This run uses the IHP SG13G2 PDK with a modified .lib file. The gates' delay, capacitance and power values were changed, so the results differ from those of the original IHP SG13G2. The other PDK files (.lef, .gds, wire RC) are unchanged.

**src/rtl/fetch_stage_pkg.sv**
```systemverilog
// Shared fetch-stage definitions: NOP encoding, reset address, FSM state encodings.
package fetch_stage_pkg;

  localparam logic [31:0] NOP        = 32'h0000_0013;
  localparam logic [31:0] RESET_ADDR = 32'h0000_1000;

  typedef enum logic [1:0] {
    FETCH_ISSUE = 2'd0,
    FETCH_WAIT  = 2'd1,
    FETCH_BUF   = 2'd2
  } fetch_state_t;

  function automatic logic [31:0] word_align(input logic [31:0] addr);
    return {addr[31:2], 2'b00};
  endfunction

endpackage

```
**src/rtl/fetch_stage.sv**
```systemverilog
// Instruction fetch, one outstanding imem request; response to decode output in 1 cycle.
// Stall freezes the output register; a response arriving under stall parks in a one-entry buffer.
module fetch_stage
  import fetch_stage_pkg::*;
#(
  parameter logic [31:0] RESET_PC  = RESET_ADDR,
  parameter logic [31:0] NOP_INSTR = NOP
) (
  input  logic        clk,
  input  logic        rst,
  input  logic        stall,
  input  logic        redirect_valid,
  input  logic [31:0] redirect_pc,
  input  logic        exc_valid,
  input  logic [31:0] exc_pc,
  output logic        imem_req_valid,
  output logic [31:0] imem_req_addr,
  input  logic        imem_req_ready,
  input  logic        imem_resp_valid,
  input  logic [31:0] imem_resp_data,
  output logic        instr_valid,
  output logic [31:0] instr,
  output logic [31:0] pc
);

  fetch_state_t state, state_next;
  logic [31:0]  fetch_pc, fetch_pc_next;
  logic [31:0]  req_pc, req_pc_next;
  logic [31:0]  buf_instr, buf_instr_next;
  logic [31:0]  buf_pc, buf_pc_next;
  logic         drop, drop_next;
  logic         instr_valid_next;
  logic [31:0]  instr_next, pc_next;

  logic         accept;
  logic         flush;
  logic [31:0]  target;

  assign imem_req_valid = (state == FETCH_ISSUE) && !rst;
  assign imem_req_addr  = fetch_pc;

  assign accept = (state == FETCH_ISSUE) && imem_req_ready;
  assign flush  = exc_valid || redirect_valid;
  assign target = word_align(exc_valid ? exc_pc : redirect_pc);

  always_comb begin
    state_next       = state;
    fetch_pc_next    = fetch_pc;
    req_pc_next      = req_pc;
    buf_instr_next   = buf_instr;
    buf_pc_next      = buf_pc;
    drop_next        = drop;
    instr_valid_next = instr_valid;
    instr_next       = instr;
    pc_next          = pc;

    if (instr_valid && !stall) begin
      instr_valid_next = 1'b0;
      instr_next       = NOP_INSTR;
    end

    case (state)
      FETCH_ISSUE: begin
        if (accept) begin
          req_pc_next   = fetch_pc;
          fetch_pc_next = fetch_pc + 32'd4;
          state_next    = FETCH_WAIT;
        end
      end
      FETCH_WAIT: begin
        if (imem_resp_valid) begin
          if (drop) begin
            drop_next  = 1'b0;
            state_next = FETCH_ISSUE;
          end else if (!instr_valid || !stall) begin
            instr_valid_next = 1'b1;
            instr_next       = imem_resp_data;
            pc_next          = req_pc;
            state_next       = FETCH_ISSUE;
          end else begin
            buf_instr_next = imem_resp_data;
            buf_pc_next    = req_pc;
            state_next     = FETCH_BUF;
          end
        end
      end
      FETCH_BUF: begin
        if (!stall) begin
          instr_valid_next = 1'b1;
          instr_next       = buf_instr;
          pc_next          = buf_pc;
          state_next       = FETCH_ISSUE;
        end
      end
      default: state_next = FETCH_ISSUE;
    endcase

    // Redirects win over stall; a word still in flight must be swallowed when it returns.
    if (flush) begin
      fetch_pc_next    = target;
      instr_valid_next = 1'b0;
      instr_next       = NOP_INSTR;
      case (state)
        FETCH_ISSUE: begin
          if (accept) begin
            drop_next  = 1'b1;
            state_next = FETCH_WAIT;
          end else begin
            state_next = FETCH_ISSUE;
          end
        end
        FETCH_WAIT: begin
          if (imem_resp_valid) begin
            drop_next  = 1'b0;
            state_next = FETCH_ISSUE;
          end else begin
            drop_next  = 1'b1;
            state_next = FETCH_WAIT;
          end
        end
        default: state_next = FETCH_ISSUE;
      endcase
    end
  end

  always_ff @(posedge clk) begin
    if (rst) begin
      state       <= FETCH_ISSUE;
      fetch_pc    <= RESET_PC;
      req_pc      <= 32'd0;
      buf_instr   <= NOP_INSTR;
      buf_pc      <= 32'd0;
      drop        <= 1'b0;
      instr_valid <= 1'b0;
      instr       <= NOP_INSTR;
      pc          <= 32'd0;
    end else begin
      state       <= state_next;
      fetch_pc    <= fetch_pc_next;
      req_pc      <= req_pc_next;
      buf_instr   <= buf_instr_next;
      buf_pc      <= buf_pc_next;
      drop        <= drop_next;
      instr_valid <= instr_valid_next;
      instr       <= instr_next;
      pc          <= pc_next;
    end
  end

endmodule
```
**config.mk**
```make
export PLATFORM = ihp-sg13g2
export DESIGN_NAME = fetch_stage
export DESIGN_NICKNAME = d
export VERILOG_FILES = /design/src/rtl/fetch_stage_pkg.sv /design/src/rtl/fetch_stage.sv
export SDC_FILE = /design/constraint.sdc
export NUM_CORES = 1
export LEC_CHECK = 0
export BUFFER_PORTS_ARGS = -buffer_cell sg13g2_buf_2
export CAP_MARGIN = 20
export CORE_MARGIN = 18
export CORE_UTILIZATION = 55
export DETAILED_ROUTE_END_ITERATION = 8
export HOLD_SLACK_MARGIN = 0.12
export LIB_FILES = /design/modified/sg13g2_stdcell_typ_1p20V_25C.lib
export PLACE_DENSITY = 0.82
export REMOVE_ABC_BUFFERS = 1
export SLEW_MARGIN = 5
export SYNTH_ARGS = -nofsm -noshare
export SYNTH_HDL_FRONTEND = slang
export SYNTH_SLANG_ARGS = --single-unit
```
**constraint.sdc**
```tcl
create_clock -name clk -period 3.4 [get_ports clk]
set_clock_uncertainty 0.2 [all_clocks]
set_input_delay 0.51 -clock clk [delete_from_list [all_inputs] [get_ports clk]]
set_output_delay 0.51 -clock clk [all_outputs]
set_load 0.02 [all_outputs]
```
**ihp-sg13g2_excerpts/config.mk**
```make
# Some lines of ihp-sg13g2/config.mk
# The design's config.mk overrides what is set with ?=.
export DONT_USE_CELLS += \
sg13g2_lgcp_1 \
sg13g2_sighold \
sg13g2_slgcp_1 \
sg13g2_dfrbp_2
export MIN_ROUTING_LAYER    ?= Metal2
export MAX_ROUTING_LAYER    ?= Metal5
```
**ihp-sg13g2_excerpts/tech.lef**
```lef
# Some lines of ihp-sg13g2/lef/sg13g2_tech.lef
LAYER Metal1
  TYPE ROUTING ;
  DIRECTION HORIZONTAL ;
  PITCH 0.42 ;
  WIDTH 0.16 ;
END Metal1
LAYER Metal2
  TYPE ROUTING ;
  DIRECTION VERTICAL ;
  PITCH 0.48 ;
  WIDTH 0.20 ;
END Metal2
LAYER Metal3
  TYPE ROUTING ;
  DIRECTION HORIZONTAL ;
  PITCH 0.42 ;
  WIDTH 0.20 ;
END Metal3
LAYER Metal4
  TYPE ROUTING ;
  DIRECTION VERTICAL ;
  PITCH 0.48 ;
  WIDTH 0.20 ;
END Metal4
LAYER Metal5
  TYPE ROUTING ;
  DIRECTION HORIZONTAL ;
  PITCH 0.42 ;
  WIDTH 0.20 ;
END Metal5
# Some lines of ihp-sg13g2/lef/sg13g2_stdcell.lef
SITE CoreSite
  CLASS CORE ;
  SIZE 0.48 BY 3.78 ;
END CoreSite
```
**ihp-sg13g2_excerpts/setRC.tcl**
```tcl
# Some lines of ihp-sg13g2/setRC.tcl
# kohm/um and pF/um, for estimates until the routed wires are extracted.
set_layer_rc -layer Metal2 -resistance 2.53519E-03 -capacitance 1.69121E-04
set_layer_rc -layer Metal3 -resistance 1.54329E-03 -capacitance 1.82832E-04
set_layer_rc -layer Metal4 -resistance 6.31424E-04 -capacitance 1.66454E-04
set_layer_rc -layer Metal5 -resistance 6.84051E-04 -capacitance 8.57431E-05
set_wire_rc -signal -resistance 2.07259E-03 -capacitance 1.73072E-04
set_wire_rc -clock -resistance 2.48603E-03 -capacitance 1.44812E-04
```
**ihp-sg13g2_excerpts/modified/cells.lib**
```liberty
/* modified .lib: these are not the original PDK's values */
/* Excerpt of the modified library that the flow read. It holds, for a selection of cell families,
   the type with the most instances after synthesis of run 1. Some cells of the worst setup path
   after synthesis of run 1 are included. Delay tables are given for some arcs of that path, cut to
   the rows and columns near its slews and loads. Further tables are examples, with their first few
   index points only. Other cells, attributes and tables are omitted. */
/* /design/modified/sg13g2_stdcell_typ_1p20V_25C.lib (modified) */
library (sg13g2_stdcell_typ_1p20V_25C) {
  delay_model : table_lookup;
  capacitive_load_unit (1,pf);
  leakage_power_unit : "1pW";
  time_unit : "1ns";
  voltage_unit : "1V";
  nom_voltage : 1.2;
  power_lut_template (POWER_7x7ds1) {
    variable_1 : input_transition_time;
    variable_2 : total_output_net_capacitance;
  }
  lu_table_template (TIMING_DELAY_7x7ds1) {
    variable_1 : input_net_transition;
    variable_2 : total_output_net_capacitance;
  }
  power_lut_template (passive_POWER_7x1ds1) {
    variable_1 : input_transition_time;
  }
  cell (sg13g2_a21oi_1) {
    area : 9.072;
    cell_leakage_power : 99.595;
    pin (Y) {
      direction : "output";
      function : "!((A1*A2)+B1)";
      max_capacitance : 0.3;
      timing () {
        related_pin : "A1";
        timing_sense : negative_unate;
        timing_type : combinational;
        cell_rise (TIMING_DELAY_7x7ds1) {
          index_1 ("0.0186, 0.0966, 0.174");
          index_2 ("0.001, 0.0234, 0.039");
          values ( \
            "0.050663, 0.192999, 0.290235", \
            "0.0784596, 0.228055, 0.325749", \
            "0.0936755, 0.257528, 0.356465" \
          );
        }
      }
      internal_power () {
        related_pin : "B1";
        rise_power (POWER_7x7ds1) {
          index_1 ("0.0186, 0.0966, 0.174");
          index_2 ("0.001, 0.0234, 0.039");
          values ( \
            "0.0024914, 0.00298849, 0.00294263", \
            "0.00242536, 0.00271201, 0.00276537", \
            "0.00259645, 0.00262697, 0.00269307" \
          );
        }
      }
    }
    pin (A1) {
      direction : "input";
      capacitance : 0.0029235;
    }
    pin (A2) {
      direction : "input";
      capacitance : 0.00295801;
    }
    pin (B1) {
      direction : "input";
      capacitance : 0.00279194;
    }
  }
  cell (sg13g2_and2_1) {
    area : 9.072;
    cell_leakage_power : 159.628;
    pin (X) {
      direction : "output";
      function : "(A*B)";
      max_capacitance : 0.3;
    }
    pin (A) {
      direction : "input";
      capacitance : 0.00363586;
    }
    pin (B) {
      direction : "input";
      capacitance : 0.00362665;
    }
  }
  cell (sg13g2_and3_1) {
    area : 12.7008;
    pin (X) {
      direction : "output";
      function : "(A*B*C)";
      max_capacitance : 0.3;
      timing () {
        related_pin : "A";
        timing_sense : positive_unate;
        timing_type : combinational;
        cell_fall (TIMING_DELAY_7x7ds1) {
          index_1 ("0.0966, 0.174, 0.3294");
          index_2 ("0.001, 0.0234, 0.039");
          values ( \
            "0.127362, 0.205753, 0.252791", \
            "0.157185, 0.237806, 0.285017", \
            "0.198431, 0.284983, 0.332323" \
          );
        }
      }
    }
    pin (A) {
      direction : "input";
      capacitance : 0.00362608;
    }
    pin (B) {
      direction : "input";
      capacitance : 0.00359561;
    }
    pin (C) {
      direction : "input";
      capacitance : 0.00360715;
    }
  }
  cell (sg13g2_buf_1) {
    area : 7.2576;
    cell_leakage_power : 119.142;
    pin (X) {
      direction : "output";
      function : "A";
      max_capacitance : 0.3;
    }
    pin (A) {
      direction : "input";
      capacitance : 0.00291977;
    }
  }
  cell (sg13g2_buf_4) {
    area : 14.5152;
    pin (X) {
      direction : "output";
      function : "A";
      max_capacitance : 1.2;
      timing () {
        related_pin : "A";
        timing_sense : positive_unate;
        timing_type : combinational;
        cell_rise (TIMING_DELAY_7x7ds1) {
          index_1 ("0.0186, 0.0966, 0.174");
          index_2 ("0.001, 0.0936");
          values ( \
            "0.125427, 0.259255", \
            "0.199235, 0.335157", \
            "0.251462, 0.391761" \
          );
        }
      }
    }
    pin (A) {
      direction : "input";
      capacitance : 0.00477577;
    }
  }
  cell (sg13g2_dfrbpq_1) {
    area : 48.9888;
    cell_leakage_power : 520.726;
    pin (Q) {
      direction : "output";
      function : "IQ";
      max_capacitance : 0.3;
      timing () {
        related_pin : "CLK";
        timing_sense : non_unate;
        timing_type : rising_edge;
        cell_rise (TIMING_DELAY_7x7ds1) {
          index_1 ("0.0186, 0.0966, 0.174");
          index_2 ("0.001, 0.0234");
          values ( \
            "0.207895, 0.294669", \
            "0.257864, 0.345404", \
            "0.292004, 0.379383" \
          );
        }
      }
    }
    pin (CLK) {
      direction : "input";
      capacitance : 0.00379446;
      internal_power () {
        rise_power (passive_POWER_7x1ds1) {
          index_1 ("0.0186, 0.0966, 0.174");
          values ( \
            "0.0114887, 0.0110869, 0.0111144" \
          );
        }
      }
    }
    pin (D) {
      direction : "input";
      capacitance : 0.00194488;
    }
    pin (RESET_B) {
      direction : "input";
      capacitance : 0.00696872;
    }
    ff (IQ,IQN) {
      clear : "RESET_B'";
      clocked_on : "CLK";
      next_state : "D";
    }
  }
  cell (sg13g2_inv_1) {
    area : 5.4432;
    cell_leakage_power : 49.1425;
    pin (Y) {
      direction : "output";
      function : "!(A)";
      max_capacitance : 0.3;
      timing () {
        related_pin : "A";
        timing_sense : negative_unate;
        timing_type : combinational;
        cell_rise (TIMING_DELAY_7x7ds1) {
          index_1 ("0.0186, 0.0966, 0.174");
          index_2 ("0.001, 0.0234, 0.039");
          values ( \
            "0.034343, 0.141778, 0.213989", \
            "0.0665218, 0.212723, 0.287811", \
            "0.082597, 0.26892, 0.352766" \
          );
        }
      }
    }
    pin (A) {
      direction : "input";
      capacitance : 0.00384238;
    }
  }
  cell (sg13g2_mux2_1) {
    area : 18.144;
    cell_leakage_power : 214.315;
    pin (X) {
      direction : "output";
      function : "(!S*A0)+(S*A1)";
      max_capacitance : 0.3;
      timing () {
        related_pin : "A0";
        timing_sense : positive_unate;
        timing_type : combinational;
        cell_rise (TIMING_DELAY_7x7ds1) {
          index_1 ("0.0186, 0.0966");
          index_2 ("0.001, 0.0234");
          values ( \
            "0.104979, 0.198819", \
            "0.152169, 0.246451" \
          );
        }
      }
    }
    pin (A0) {
      direction : "input";
      capacitance : 0.00372594;
    }
    pin (A1) {
      direction : "input";
      capacitance : 0.00386538;
    }
    pin (S) {
      direction : "input";
      capacitance : 0.00676742;
    }
  }
  cell (sg13g2_nand2_1) {
    area : 7.2576;
    cell_leakage_power : 90.9951;
    pin (Y) {
      direction : "output";
      function : "!(A*B)";
      max_capacitance : 0.3;
      timing () {
        related_pin : "B";
        timing_sense : negative_unate;
        timing_type : combinational;
        cell_fall (TIMING_DELAY_7x7ds1) {
          index_1 ("0.0186, 0.0966, 0.174");
          index_2 ("0.001, 0.0234");
          values ( \
            "0.044878, 0.164064", \
            "0.0764088, 0.211277", \
            "0.0946831, 0.25134" \
          );
        }
      }
      internal_power () {
        related_pin : "B";
        rise_power (POWER_7x7ds1) {
          index_1 ("0.0186, 0.0966, 0.174");
          index_2 ("0.001, 0.0234");
          values ( \
            "0.00272377, 0.00292979", \
            "0.00251076, 0.00273971", \
            "0.00267321, 0.0026536" \
          );
        }
      }
    }
    pin (A) {
      direction : "input";
      capacitance : 0.00363627;
    }
    pin (B) {
      direction : "input";
      capacitance : 0.00375243;
    }
  }
  cell (sg13g2_nor2_1) {
    area : 7.2576;
    cell_leakage_power : 126.873;
    pin (Y) {
      direction : "output";
      function : "!(A+B)";
      max_capacitance : 0.3;
      timing () {
        related_pin : "A";
        timing_sense : negative_unate;
        timing_type : combinational;
        cell_rise (TIMING_DELAY_7x7ds1) {
          index_1 ("0.0186, 0.0966");
          index_2 ("0.001, 0.0234");
          values ( \
            "0.0562102, 0.231709", \
            "0.0879182, 0.273414" \
          );
        }
      }
    }
    pin (A) {
      direction : "input";
      capacitance : 0.00386166;
    }
    pin (B) {
      direction : "input";
      capacitance : 0.00370721;
    }
  }
  cell (sg13g2_o21ai_1) {
    area : 9.072;
    cell_leakage_power : 200.091;
    pin (Y) {
      direction : "output";
      function : "!((A1+A2)*B1)";
      max_capacitance : 0.3;
      timing () {
        related_pin : "A1";
        timing_sense : negative_unate;
        timing_type : combinational;
        cell_rise (TIMING_DELAY_7x7ds1) {
          index_1 ("0.0186, 0.0966, 0.174");
          index_2 ("0.001, 0.0234");
          values ( \
            "0.0975886, 0.326495", \
            "0.139209, 0.373807", \
            "0.166271, 0.414297" \
          );
        }
      }
    }
    pin (A1) {
      direction : "input";
      capacitance : 0.00455159;
    }
    pin (A2) {
      direction : "input";
      capacitance : 0.00450981;
    }
    pin (B1) {
      direction : "input";
      capacitance : 0.004333;
    }
  }
  cell (sg13g2_or2_1) {
    area : 9.072;
    cell_leakage_power : 86.1713;
    pin (X) {
      direction : "output";
      function : "(A+B)";
      max_capacitance : 0.3;
      timing () {
        related_pin : "B";
        timing_sense : positive_unate;
        timing_type : combinational;
        cell_fall (TIMING_DELAY_7x7ds1) {
          index_1 ("0.0186, 0.0966");
          index_2 ("0.001, 0.0234, 0.039");
          values ( \
            "0.100639, 0.17643, 0.218382", \
            "0.138033, 0.214837, 0.257168" \
          );
        }
      }
    }
    pin (A) {
      direction : "input";
      capacitance : 0.00345625;
    }
    pin (B) {
      direction : "input";
      capacitance : 0.00321597;
    }
  }
  cell (sg13g2_tiehi) {
    area : 7.2576;
    cell_leakage_power : 80.1312;
    pin (L_HI) {
      direction : "output";
      function : "1";
    }
  }
  cell (sg13g2_xor2_1) {
    area : 14.5152;
    cell_leakage_power : 284.618;
    pin (X) {
      direction : "output";
      function : "(A^B)";
      max_capacitance : 0.3;
      timing () {
        related_pin : "A";
        timing_sense : non_unate;
        timing_type : combinational;
        cell_rise (TIMING_DELAY_7x7ds1) {
          index_1 ("0.0186, 0.0966");
          index_2 ("0.001, 0.0234, 0.039");
          values ( \
            "0.0786931, 0.255494, 0.376584", \
            "0.117035, 0.299848, 0.421332" \
          );
        }
      }
    }
    pin (A) {
      direction : "input";
      capacitance : 0.00815828;
    }
    pin (B) {
      direction : "input";
      capacitance : 0.00729257;
    }
  }
}
```
(results with the modified .lib)
# After elaboration in Yosys (flattened, before gate mapping)
# Index checks and enable logic that the tools add are counted.
dict set report totals {
  input_bits 103
  output_inout_bits 98
  reg_bits 196
  wordCells 77
}
dict set report op_classes {
  n_mux 37
  eq_ne 9
  bitwise 2
  add_sub_neg 1
  reduce_logical 18
}
# operator count
set op_table {}
lappend op_table {{2-to-1 mux 32 bit} 13}
lappend op_table {{one-hot mux 32 bit (2 select lines)} 2}
lappend op_table {{adder 32 x 3 -> 32 bit, second input constant} 1}
lappend op_table {{2-to-1 mux 1 bit} 12}
lappend op_table {{2-to-1 mux 2 bit} 6}
lappend op_table {{!= test 3 bit, second input constant} 3}
lappend op_table {{!= test 2 bit, second input constant} 4}
lappend op_table {{one-hot mux 2 bit (3 select lines)} 1}
lappend op_table {{nonzero test 2 bit} 3}
lappend op_table {{AND reduction 5 bit} 1}
lappend op_table {{one-hot mux 1 bit (2 select lines)} 2}
lappend op_table {{one-hot mux 2 bit (2 select lines)} 1}
lappend op_table {{AND reduction 2 bit} 2}
lappend op_table {{AND reduction 4 bit} 1}
lappend op_table {{logical AND 1 bit} 3}
lappend op_table {{logical NOT 1 bit} 3}
lappend op_table {{AND reduction 3 bit} 1}
lappend op_table {{equality test 2 x 1 -> 1 bit, second input constant} 1}
lappend op_table {{equality test 2 bit, second input constant} 1}
lappend op_table {{logical NOT 2 bit} 1}
lappend op_table {{logical OR 1 bit} 2}
lappend op_table {{NOT 1 bit} 2}
lappend op_table {{OR reduction 2 bit} 1}

# Depth between registers and ports, before layout
# Gate-level depths: netlist of run 1.
dict set report depth {
  word_depth 7
  ltp_mapped 11
  ltp_nobuf 6
}

# Worst setup path before layout of run 1
# OpenSTA, ideal clock, no wires.
dict set report synth_path {
  path_kind {input to register}
  start {in stall}
  end {reg instr[13]}
  arrival_ps 2179
  cell_stages 11
  n_path_buf 5
  slack_ps 844
  cell_sequence {buf_4 -> nand2_1 -> and3_1 -> buf_2 -> or2_1 -> buf_2 -> nor2_1 -> buf_4 -> buf_4 -> nand2_1 -> a21oi_1}
}
dict set report synth_via {
  elab_chain_cells 7
  word_cells_on_any_way 9
}
# element line_no
set synth_lines {}
lappend synth_lines {{from (decl)} fetch_stage.sv:11} ;# input logic stall,
lappend synth_lines {{logical NOT 1 bit} -}
lappend synth_lines {{logical AND 1 bit} fetch_stage.sv:57} ;# if (instr_valid && !stall) begin
lappend synth_lines {{2-to-1 mux 32 bit} fetch_stage.sv:57}
lappend synth_lines {{2-to-1 mux 32 bit} fetch_stage.sv:75} ;# end else if (!instr_valid || !stall) begin
lappend synth_lines {{2-to-1 mux 32 bit} fetch_stage.sv:72} ;# if (drop) begin
lappend synth_lines {{2-to-1 mux 32 bit} fetch_stage.sv:71} ;# if (imem_resp_valid) begin
lappend synth_lines {{one-hot mux 32 bit (2 select lines) (*)} fetch_stage.sv:62} ;# case (state)
lappend synth_lines {{to (signal assigned)} fetch_stage.sv:145} ;# instr <= instr_next;
lappend synth_lines {{to (decl)} fetch_stage.sv:22} ;# output logic [31:0] instr,
# Every way passes the cells marked *; elsewhere a longest branch is shown, timed or not.
# A chain may end at the register's enable or synchronous reset.

# Worst setup path after layout of run 1
dict set report layout_path {
  start {in exc_valid}
  end {reg fetch_pc[14], in the netlist imem_req_addr[14]}
}
dict set report layout_via {
  elab_chain_cells 3
  word_cells_on_any_way 6
}
# element line_no
set layout_lines {}
lappend layout_lines {{from (decl)} fetch_stage.sv:14} ;# input logic exc_valid,
lappend layout_lines {{logical OR 1 bit} fetch_stage.sv:43} ;# assign flush = exc_valid || redirect_valid;
lappend layout_lines {{nonzero test 2 bit (no source line)} -}
lappend layout_lines {{AND reduction 2 bit (no source line)} -}
lappend layout_lines {{to (signal assigned)} fetch_stage.sv:139} ;# fetch_pc <= fetch_pc_next;
lappend layout_lines {{to (decl)} fetch_stage.sv:27} ;# logic [31:0] fetch_pc, fetch_pc_next;
# Parallel ways exist; a longest one is shown, timed or not.

# Use of the excerpt's cells after synthesis of run 1
# cell count area_um2
set synth_cells_by_type {}
lappend synth_cells_by_type {nand2_1 228 1654.7}
lappend synth_cells_by_type {dfrbpq_1 188 9209.9}
lappend synth_cells_by_type {a21oi_1 147 1333.6}
lappend synth_cells_by_type {nor2_1 80 580.6}
lappend synth_cells_by_type {buf_1 70 508.0}
lappend synth_cells_by_type {mux2_1 35 635.0}
lappend synth_cells_by_type {o21ai_1 35 317.5}
lappend synth_cells_by_type {or2_1 14 127.0}
lappend synth_cells_by_type {xor2_1 13 188.7}
lappend synth_cells_by_type {inv_1 10 54.4}
lappend synth_cells_by_type {and2_1 7 63.5}
lappend synth_cells_by_type {buf_4 5 72.6}
lappend synth_cells_by_type {and3_1 4 50.8}
lappend synth_cells_by_type {tiehi 1 7.3}
lappend synth_cells_by_type {{other types (19)} 169 1818.3}
lappend synth_cells_by_type {total 1006 16621.9}

# Worst setup path after synthesis of run 1, arc by arc
# OpenSTA, ideal clock, no wires.
dict set report synth_path_start {
  path_kind {input to register}
  input_arrival_ns 0.5100
}
# cell arc edge_in_out input_slew_ns fanout output_load_pF arc_delay_ns
set synth_arcs {}
lappend synth_arcs {buf_4 A->X rise->rise 0.0000 7 0.0252 0.1426}
lappend synth_arcs {nand2_1 A->Y rise->fall 0.0733 4 0.0144 0.1412}
lappend synth_arcs {and3_1 A->X fall->fall 0.1478 1 0.0033 0.1554}
lappend synth_arcs {buf_2 A->X fall->fall 0.0355 4 0.0125 0.1495}
lappend synth_arcs {or2_1 B->X fall->fall 0.0583 1 0.0033 0.1276}
lappend synth_arcs {buf_2 A->X fall->fall 0.0347 7 0.0238 0.1758}
lappend synth_arcs {nor2_1 A->Y fall->rise 0.0869 1 0.0050 0.1167}
lappend synth_arcs {buf_4 A->X rise->rise 0.0964 8 0.0334 0.2465}
lappend synth_arcs {buf_4 A->X rise->rise 0.0926 10 0.0390 0.2512}
lappend synth_arcs {nand2_1 B->Y rise->fall 0.1015 1 0.0030 0.0894}
lappend synth_arcs {a21oi_1 A1->Y fall->rise 0.0653 1 0.0019 0.0734}
dict set report synth_capture {
  arrival_ns 2.1793
  required_ns 3.0229
  slack_ns 0.8436
}

(results with the modified .lib)
==> impl_metrics.env, run 1 <==
export IMPL_ant_nets=0
export IMPL_worst_pin_slew_ps=688.8
export IMPL_io_pins=201
export IMPL_max_slew_margin_pct=72.53
export IMPL_fin_util_pct=78.37
export IMPL_layout_min_cycle_time_ps=3213
export IMPL_synthCells=1006
export IMPL_gp_congestion=0.5540
export IMPL_worstPathRequired_ps=3850
export IMPL_drt_iter0_drc=634
export IMPL_core_area_sq_um=29470
export IMPL_crit_slowest_cell="dlygate4sd3_1"
export IMPL_finalSetupViolCount=0
export IMPL_syn_area_sq_um=16620
export IMPL_status="finished, violations left"
export IMPL_n_antenna_cell=0
export IMPL_dp_hpwl_microns=28540
export IMPL_grt_pass1_wl_microns=63850
export IMPL_placed_area_sq_um=19890
export IMPL_grt_pass1_vias=8901
export IMPL_firstDrtPassIters=5
export IMPL_fin_area_sq_um=23100
export IMPL_yosys_register_bits=188
export IMPL_clkTransAtPathRegs_ps=60
export IMPL_core_rowCount=45
export IMPL_crit_chain="buf_2 -> buf_2 -> buf_2 -> buf_1 -> a22oi_1 -> dlygate4sd3_1 -> a21oi_1 -> dlygate4sd3_1"
export IMPL_synth_seq_area_share_pct=55.41
export IMPL_clock_sink_count=188
export IMPL_ff2ff_setup_slack_ps=210
export IMPL_p_per_area_nw_per_um2=300.6
export IMPL_min_path_type="primary input to flip-flop"
export IMPL_ir_drop_uv=3396
export IMPL_cpMostUsedCell="buf_2"
export IMPL_leakage_nw=710.5
export IMPL_crit_type="primary input to flip-flop"
export IMPL_drive_above_1_share_pct=16.60
export IMPL_yosysWarnings=1
export IMPL_yosysUniqueCellTypes=33
export IMPL_cts_root_buf="buf_8"
export IMPL_cp_num_buf_inv=6
export IMPL_wl_per_cell_microns=26.63
export IMPL_cts_htree_levels=5
export IMPL_track_usage_pct=12.43
export IMPL_cts_tree="done"
export IMPL_synth_top_area_cell="dfrbpq_1"
export IMPL_antenna_found_initial=0
export IMPL_crit_arrival_ps=3670
export IMPL_area_growth_pct=38.95
export IMPL_slew_viol_final=0
export IMPL_final_nets=1667
export IMPL_failed_checks="max-fanout violations"
export IMPL_cp_top_family="buffers and inverters"
export IMPL_ys_top_cells_by_area="dfrbpq_1 55%, nand2_1 10%, a21oi_1 8.0%"
export IMPL_start_kind="primary input"
export IMPL_dieArea_sq_um=44040
export IMPL_drt_total_wl_microns=41700
export IMPL_crit_fanout=8
export IMPL_slowest_delay_ps=770
export IMPL_port_buffers=192
export IMPL_routed_via_density=5.840
export IMPL_grt_max_degree=17
export IMPL_dieWidth_microns=209.9
export IMPL_synth_flop_cell="dfrbpq_1"
export IMPL_fin_crit_sh_pct=94.50
export IMPL_fanout_violations=1
export IMPL_end_kind="flip-flop"
export IMPL_drc_errors=0
export IMPL_yosysTopAreaCellShare_pct=55.41
export IMPL_clkLatencyLatePin_ps=820
export IMPL_grt_overflow_total=0
export IMPL_initial_core_util_pct=56.40
export IMPL_die_h_microns=209.9
export IMPL_rsz0062_at_grt="no"
export IMPL_num_vias=9145
export IMPL_syn_avg_cell_area_sq_um=16.52
export IMPL_layout_commonest_cell="nand2_1"
export IMPL_layout_common_cells="228 x nand2_1, 200 x buf_2, 188 x dfrbpq_1, 188 x tiehi, 147 x a21oi_1"
export IMPL_timing_max_cap_violations=0
export IMPL_n_tap_cell=0
export IMPL_hold_viol=0
export IMPL_cts_max_path_buffers=3
export IMPL_fmax_mhz=311.2
export IMPL_cts_inserted_buffers=49
-- tightest hold or removal path, stage by stage --
cell and delay [ps]:
buf_2 180, nor2_2 120, nand2b_1 270, a21oi_1 80
-- timing repair --
item / CTS / global route
hold endpoints to repair: 100 / 0
hold buffers: 102 / 0
resized for setup: 0 / 2
setup buffers: 0 / 2
endpoints found under the setup margin: 0 / 4
-- sequential cells by signal (all words and copies together), names as in the netlist --
name and cells:
buf_instr 32, buf_pc 30, drop 1, imem_req_addr 30, instr 32, instr_valid 1
pc 30, req_pc 30, state 2
-- cells in the mapped netlist (all sizes together) (11+ instances only) --
cell and number:
a21oi 147, a22oi 42, buf 84, dfrbpq 188, mux2 35, nand2 228, nand2b 17, nand3 11
nor2 82, nor3 36, o21ai 35, or2 14, xnor2 12, xor2 13
-- cell families after synthesis --
group / synth area share, %
buffers and inverters: 4.312
and+or+nand+nor: 20.94
xor gates and xnor gates: 2.183
DFF: 55.41
AOI/OAI and AO/OA: 13.25
muxes: 3.820
other: 0.08733
-- layer usage --
layer / global-route usage (%) / wire, microns / vias to the layer above
Metal5: 0 / 8 / -
Metal4: 0.6605 / 2775 / 4
Metal3: 17.54 / 16850 / 422
Metal2: 33.45 / 22070 / 4235
Metal1: - / - / 4484
-- through the flow --
step,total power (W),hold slack [ps],TNS [ps],setup WS (ps),std cells
final,0.006944,189.0,0,186.9,1566
after global routing,0.007090,154.8,0,12.76,1566
after CTS,0.006928,140.8,0,105.5,1564
after detailed placement,0.003639,187.3,0,425.4,1409
after global placement,0.003631,183.8,0,497.7,1409
after floorplan,0.003427,162.1,-138180,-1932,1112
-- where the power goes --
part,switching [W],total (W),internal (W)
logic,0.000240,0.000529,0.000289
registers,0.0000462,0.00320,0.00315
clock network,0.000851,0.00322,0.00236
total,0.00114,0.00694,0.00581
-- cell type report --
| cell class | instances | area (sq um) |
|---|---|---|
| Fill cell | 1133 | 6376 |
| Tie cell | 192 | 1393 |
| Clock inverter | 4 | 21.77 |
| Inverter | 10 | 54.43 |
| Sequential cell | 188 | 9210 |
| Multi-Input combinational cell | 722 | 6686 |
| Timing Repair Buffer | 401 | 4229 |
| Clock buffer | 49 | 1504 |
-- final timing paths --
check	from	endpoint	depth (start not counted)
min reg2reg	buf_pc[24]	buf_pc[24]	2
max reg2reg	state[1]	instr[4]	7
max	exc_valid	imem_req_addr[14]	8
min	redirect_valid	instr_valid	4
No activity file was read; power rests on OpenSTA's default activity.
==> run 2: changes to the inputs <==
==> constraint.sdc (replaced) <==
create_clock -name clk -period 3.4 [get_ports clk]
set_clock_uncertainty 0.2 [all_clocks]
set_input_delay 0.34 -clock clk [delete_from_list [all_inputs] [get_ports clk]]
set_output_delay 0.34 -clock clk [all_outputs]
set_load 0.02 [all_outputs]
(results with the modified .lib)
==> run 2 against run 1 <==
  * The run still ends with max-fanout violations unresolved
  * Global-route usage grew 0.092 points
  * Hold slack gained 14 ps
  * Die area is the same
  * Sequential share of layout area shrank 0.22 points
  * Final cell count grew 0.77%
  * Via count shrank 0.44%
  * Critical path depth is the same
  * Combinational power is essentially flat
  * Clock power is essentially flat
  * Core utilization grew 0.44 points
  * Largest power group unchanged
==> impl_metrics.env, run 2 (synthesized netlist as in run 1, its figures left out) <==
export IMPL_status="finished, violations left"
export IMPL_failed_checks="max-fanout violations"
export IMPL_worst_pin_slew_ps=644.5
export IMPL_dp_hpwl_microns=28320
export IMPL_rsz0062_at_grt="no"
export IMPL_power_frac_seq_pct=46.0
export IMPL_timing_rr_end="instr[4]"
export IMPL_antenna_found_initial=0
export IMPL_fin_util_pct=78.81
export IMPL_p_sw_share_pct=16.40
export IMPL_worst_slack_ps=193.9
export IMPL_routed_via_density=5.770
export IMPL_core_rowCount=45
export IMPL_fin_crit_sh_pct=94.30
export IMPL_dieArea_sq_um=44040
export IMPL_power_frac_comb_pct=7.6
export IMPL_slew_viol_final=0
export IMPL_p_per_area_nw_per_um2=299.3
export IMPL_finalSetupTns_ps=0
export IMPL_leakage_nw=697.6
export IMPL_clkTransAtPathRegs_ps=60
export IMPL_initial_core_util_pct=56.40
export IMPL_cts_htree_levels=5
export IMPL_port_buffers=192
export IMPL_layout_common_cells="228 x nand2_1, 200 x buf_2, 188 x dfrbpq_1, 188 x tiehi, 147 x a21oi_1"
export IMPL_grt_use_metal4_pct=0.8206
export IMPL_worst_hold_slack_ps=202.6
export IMPL_use_metal3_pct=17.74
export IMPL_io_pins=201
export IMPL_reg_largest_list="buf_instr x32, instr x32"
export IMPL_ff2ff_setup_slack_ps=190
export IMPL_end_kind="flip-flop"
export IMPL_n_antenna_cell=0
export IMPL_layout_commonest_cell="nand2_1"
export IMPL_gp_congestion=0.5596
export IMPL_n_tap_cell=0
export IMPL_grt_pass1_wl_microns=64420
export IMPL_num_vias=9105
export IMPL_p_sw_w=0.001140
export IMPL_drt_total_wl_microns=41940
export IMPL_timing_max_cap_violations=0
export IMPL_start_kind="flip-flop"
export IMPL_ant_nets=0
export IMPL_drt_iter0_drc=821
export IMPL_internal_power_w=0.005811
export IMPL_hold_viol=0
export IMPL_grt_pass1_vias=9051
export IMPL_cts_inserted_buffers=49
export IMPL_firstDrtPassIters=5
export IMPL_cts_max_path_buffers=3
export IMPL_use_metal2_pct=33.46
export IMPL_track_usage_pct=12.52
export IMPL_cts_tree="done"
export IMPL_final_nets=1679
export IMPL_max_slew_margin_pct=74.30
export IMPL_drc_errors=0
export IMPL_crit_arrival_ps=3680
export IMPL_hold_start="redirect_valid"
export IMPL_whs_path_depth=5
export IMPL_drive_above_1_share_pct=16.41
export IMPL_finalSetupViolCount=0
export IMPL_crit_type="flip-flop to flip-flop"
export IMPL_layout_min_cycle_time_ps=3206
export IMPL_area_growth_pct=39.73
export IMPL_cts_root_buf="buf_8"
export IMPL_ir_drop_uv=6952
export IMPL_r2r_start="state[1]"
export IMPL_wl_per_cell_microns=26.58
export IMPL_p_total_w=0.006952
export IMPL_clkPwrFrac_pct=46.4
export IMPL_dieWidth_microns=209.9
export IMPL_clock_sink_count=188
export IMPL_worstRegToRegCells=8
export IMPL_fmax_mhz=311.9
export IMPL_die_h_microns=209.9
export IMPL_grt_max_degree=17
export IMPL_core_area_sq_um=29470
export IMPL_fanout_violations=1
export IMPL_clkLatencyLatePin_ps=830
export IMPL_worstPathRequired_ps=3870
export IMPL_grt_busiest_layer="Metal2"
export IMPL_place_ws_ps=425.5
export IMPL_min_to="imem_req_addr[17]"
export IMPL_crit_fanout=8
export IMPL_min_path_type="primary input to flip-flop"
export IMPL_grt_overflow_total=0
run 2: worst max-delay path: stages (launching register included):
cell,delay (ps)
dfrbpq_1,350
nand2b_1,150
nor2_1,140
buf_1,370
buf_2,390
buf_1,330
a221oi_1,200
o21ai_1,150
dlygate4sd3_1,760
run 2: timing repair:
item	4_1_cts	5_1_grt
hold buffers	108	0
setup buffers	0	2
hold endpoints to repair	107	0
resized for setup	0	5
setup endpoints to repair	0	7
run 2: power groups by stage:
stage | logic [W] | clock network (W) | registers, W
after detailed placement | 0.000384 | 0 | 0.00325
after CTS | 0.000510 | 0.00323 | 0.00320
final | 0.000528 | 0.00323 | 0.00320
after floorplan | 0.000162 | 0 | 0.00327
after global placement | 0.000380 | 0 | 0.00325
after global routing | 0.000563 | 0.00335 | 0.00320
run 2: metrics by stage:
stage                     cell area [sq um]  cells
after global routing                  23230   1578
after floorplan                       17340   1112
after detailed placement              19910   1415
final                                 23230   1578
after CTS                             23200   1576
after global placement                19900   1414
run 2: metal layers:
| layer | vias to the layer above | wire, microns |
|---|---|---|
| Metal1 | 4516 | - |
| Metal5 | - | 77 |
| Metal3 | 371 | 16870 |
| Metal2 | 4214 | 22410 |
| Metal4 | 4 | 2578 |
run 2: area by class of cell:
type	instances	area, sq um
Fill cell	1149	6247
Inverter	10	54.43
Clock buffer	49	1504
Clock inverter	4	21.77
Sequential cell	188	9210
Tie cell	192	1393
Multi-Input combinational cell	722	6688
Timing Repair Buffer	413	4356
run 2: how the worst max path moves through the flow:
stage / from / endpoint / slack (ps) / cells after the start
4_1_cts: rst / imem_req_addr[13] / 80 / 8
3_3_place_gp: imem_req_addr[11] / imem_req_addr[26] / 580 / 6
5_1_grt: state[1] / instr[4] / 60 / 8
6_report: state[1] / instr[4] / 190 / 8
2_1_floorplan: state[1] / instr[10] / -1930 / 6
3_5_place_dp: state[0] / buf_instr[16] / 430 / 7
==> run 3: changes to the inputs <==
--- a/config.mk
+++ b/config.mk
@@ -12,9 +12,9 @@
 export DETAILED_ROUTE_END_ITERATION = 8
 export HOLD_SLACK_MARGIN = 0.12
 export LIB_FILES = /design/modified/sg13g2_stdcell_typ_1p20V_25C.lib
-export PLACE_DENSITY = 0.82
+export PLACE_DENSITY = 0.85
 export REMOVE_ABC_BUFFERS = 1
-export SLEW_MARGIN = 5
+export SLEW_MARGIN = 20
 export SYNTH_ARGS = -nofsm -noshare
 export SYNTH_HDL_FRONTEND = slang
 export SYNTH_SLANG_ARGS = --single-unit
(results with the modified .lib)
==> run 3 against run 2 <==
  * The flow still finishes with violations (max-fanout violations)
  * Non-clock buffer count is 4 higher
  * Critical endpoint is now imem_req_addr[24]
  * First-iteration DRC count is 24% lower
  * Clock power hardly changed
  * Flip-flop and latch count stayed put
  * Wire length is 2.1% higher
  * Via count is 2.1% higher
  * Global-route usage is 0.18 points higher
  * Sequential power hardly changed
  * Final area is 0.34% higher
  * Die area stayed put
  * Worst setup slack worse by 57 ps
  * Register-to-register slack hardly changed
==> impl_metrics.env, run 3 (synthesized netlist as in run 1, its figures left out) <==
export IMPL_status="finished, violations left"
export IMPL_failed_checks="max-fanout violations"
export IMPL_multi_input_area_sq_um=6688
export IMPL_grt_overflow_total=0
export IMPL_rsz0062_at_grt="no"
export IMPL_drive_above_1_share_pct=16.25
export IMPL_hold_viol=0
export IMPL_power_frac_comb_pct=7.7
export IMPL_cp_num_buf_inv=6
export IMPL_reg_largest_list="buf_instr x32, instr x32"
export IMPL_p_sw_share_pct=16.40
export IMPL_grt_pass1_vias=9123
export IMPL_cp_top_family="buffers and inverters"
export IMPL_clkLatencyLatePin_ps=820
export IMPL_initial_core_util_pct=56.40
export IMPL_cts_inserted_buffers=49
export IMPL_layout_common_cells="228 x nand2_1, 198 x buf_2, 188 x dfrbpq_1, 188 x tiehi, 147 x a21oi_1"
export IMPL_crit_chain="dlygate4sd3_1 -> buf_2 -> buf_1 -> buf_1 -> buf_1 -> a22oi_1 -> dlygate4sd3_1 -> or2_1 -> o21ai_1"
export IMPL_fanout_violations=1
export IMPL_p_total_w=0.006955
export IMPL_area_growth_pct=40.21
export IMPL_regArea_sq_um=9210
export IMPL_start_kind="primary input"
export IMPL_crit_type="primary input to flip-flop"
export IMPL_drc_errors=0
export IMPL_finalSetupTns_ps=0
export IMPL_num_vias=9297
export IMPL_firstDrtPassIters=4
export IMPL_clkPwrFrac_pct=46.3
export IMPL_routed_via_density=5.877
export IMPL_min_path_type="flip-flop to flip-flop"
export IMPL_cts_tree="done"
export IMPL_track_usage_pct=12.70
export IMPL_timing_max_cap_violations=0
export IMPL_final_nets=1683
export IMPL_worstPathRequired_ps=3810
export IMPL_slew_viol_final=0
export IMPL_slowest_delay_ps=750
export IMPL_io_pins=201
export IMPL_dieArea_sq_um=44040
export IMPL_gp_congestion=0.5702
export IMPL_internal_power_w=0.005814
export IMPL_core_area_sq_um=29470
export IMPL_fin_util_pct=79.08
export IMPL_dp_hpwl_microns=28090
export IMPL_ir_drop_uv=6265
export IMPL_fin_crit_sh_pct=95.98
export IMPL_ant_nets=0
export IMPL_max_slew_margin_pct=72.16
export IMPL_grt_max_degree=17
export IMPL_layout_commonest_cell="nand2_1"
export IMPL_worst_pin_slew_ps=698.1
export IMPL_core_rowCount=45
export IMPL_port_buffers=192
export IMPL_cts_max_path_buffers=3
export IMPL_grt_pass1_wl_microns=65610
export IMPL_power_frac_seq_pct=46.0
export IMPL_cts_root_buf="buf_8"
export IMPL_n_tap_cell=0
export IMPL_drt_iter0_drc=624
export IMPL_crit_arrival_ps=3680
export IMPL_crit_slowest_cell="dlygate4sd3_1"
export IMPL_leakage_nw=698.1
export IMPL_fill_cells=1114
export IMPL_dieWidth_microns=209.9
export IMPL_p_per_area_nw_per_um2=298.4
export IMPL_cpMostUsedCell="buf_1"
export IMPL_drt_total_wl_microns=42830
export IMPL_finalSetupViolCount=0
export IMPL_cts_htree_levels=5
export IMPL_fmax_mhz=306.4
export IMPL_p_sw_w=0.001141
export IMPL_ff2ff_setup_slack_ps=180
export IMPL_antenna_found_initial=0
export IMPL_crit_fanout=8
export IMPL_placed_cells=1413
export IMPL_clock_sink_count=188
export IMPL_fin_cells=1582
export IMPL_clkTransAtPathRegs_ps=60
export IMPL_die_h_microns=209.9
export IMPL_end_kind="flip-flop"
export IMPL_wl_per_cell_microns=27.07
export IMPL_n_antenna_cell=0
export IMPL_layout_min_cycle_time_ps=3263
-- run 3: cell count changes in the layout (fill, tap and decap cells not counted), sizes merged --
cell         previous run  this run
dlygate4sd3           108       114
buf                   354       352
-- run 3: worst min-delay path, cell delays in order (launching register included) --
cell and delay [ps]:
dfrbpq_1 250, nand2_1 50, a21oi_1 60
-- run 3: power groups by stage --
stage / logic [W] / clock network [W] / registers (W)
finish: 0.000536 / 0.00322 / 0.00320
floorplan: 0.000162 / 0 / 0.00327
detailed placement: 0.000383 / 0 / 0.00325
CTS: 0.000515 / 0.00322 / 0.00320
global route: 0.000571 / 0.00332 / 0.00320
global placement: 0.000377 / 0 / 0.00325
-- run 3: repair_timing --
action | 4_1_cts | 5_1_grt
hold buffers | 114 | 0
hold endpoints to repair | 104 | 0
gates resized for setup | 0 | 4
setup buffers | 0 | 2
setup endpoints to repair | 0 | 13
-- run 3: final cells by class --
cell class	instances	area share, %
tie	192	5.979
clock inverter	4	0.09341
timing repair buffer	417	19.03
sequential	188	39.51
multi-input combinational	722	28.69
inverter	10	0.2335
clock buffer	49	6.453
-- run 3: metrics by stage --
step | hold WS (ps) | setup WS (ps) | cell area, sq um
after global placement | 183.5 | 499.0 | 19890
after global routing | 226.4 | 23.50 | 23310
after detailed placement | 188.2 | 160.5 | 19900
final | 208.3 | 136.8 | 23310
after floorplan | 162.1 | -1932 | 17340
after CTS | 208.9 | 49.35 | 23280
-- run 3: worst paths after layout --
check | from | end | cells after the start
setup / recovery | exc_valid | imem_req_addr[24] | 9
hold reg to reg | instr[14] | instr[14] | 2
setup reg to reg | state[0] | buf_instr[11] | 7
hold / removal | instr[14] | instr[14] | 2
-- run 3: routing by layer --
metal	up-vias	wire (microns)	share of wire (%)	track usage, %
Metal2	4297	22700	53	34.45
Metal3	479	17270	40	17.78
Metal5	-	24	0.056	0
Metal1	4517	-	-	-
Metal4	4	2835	6.6	0.5904
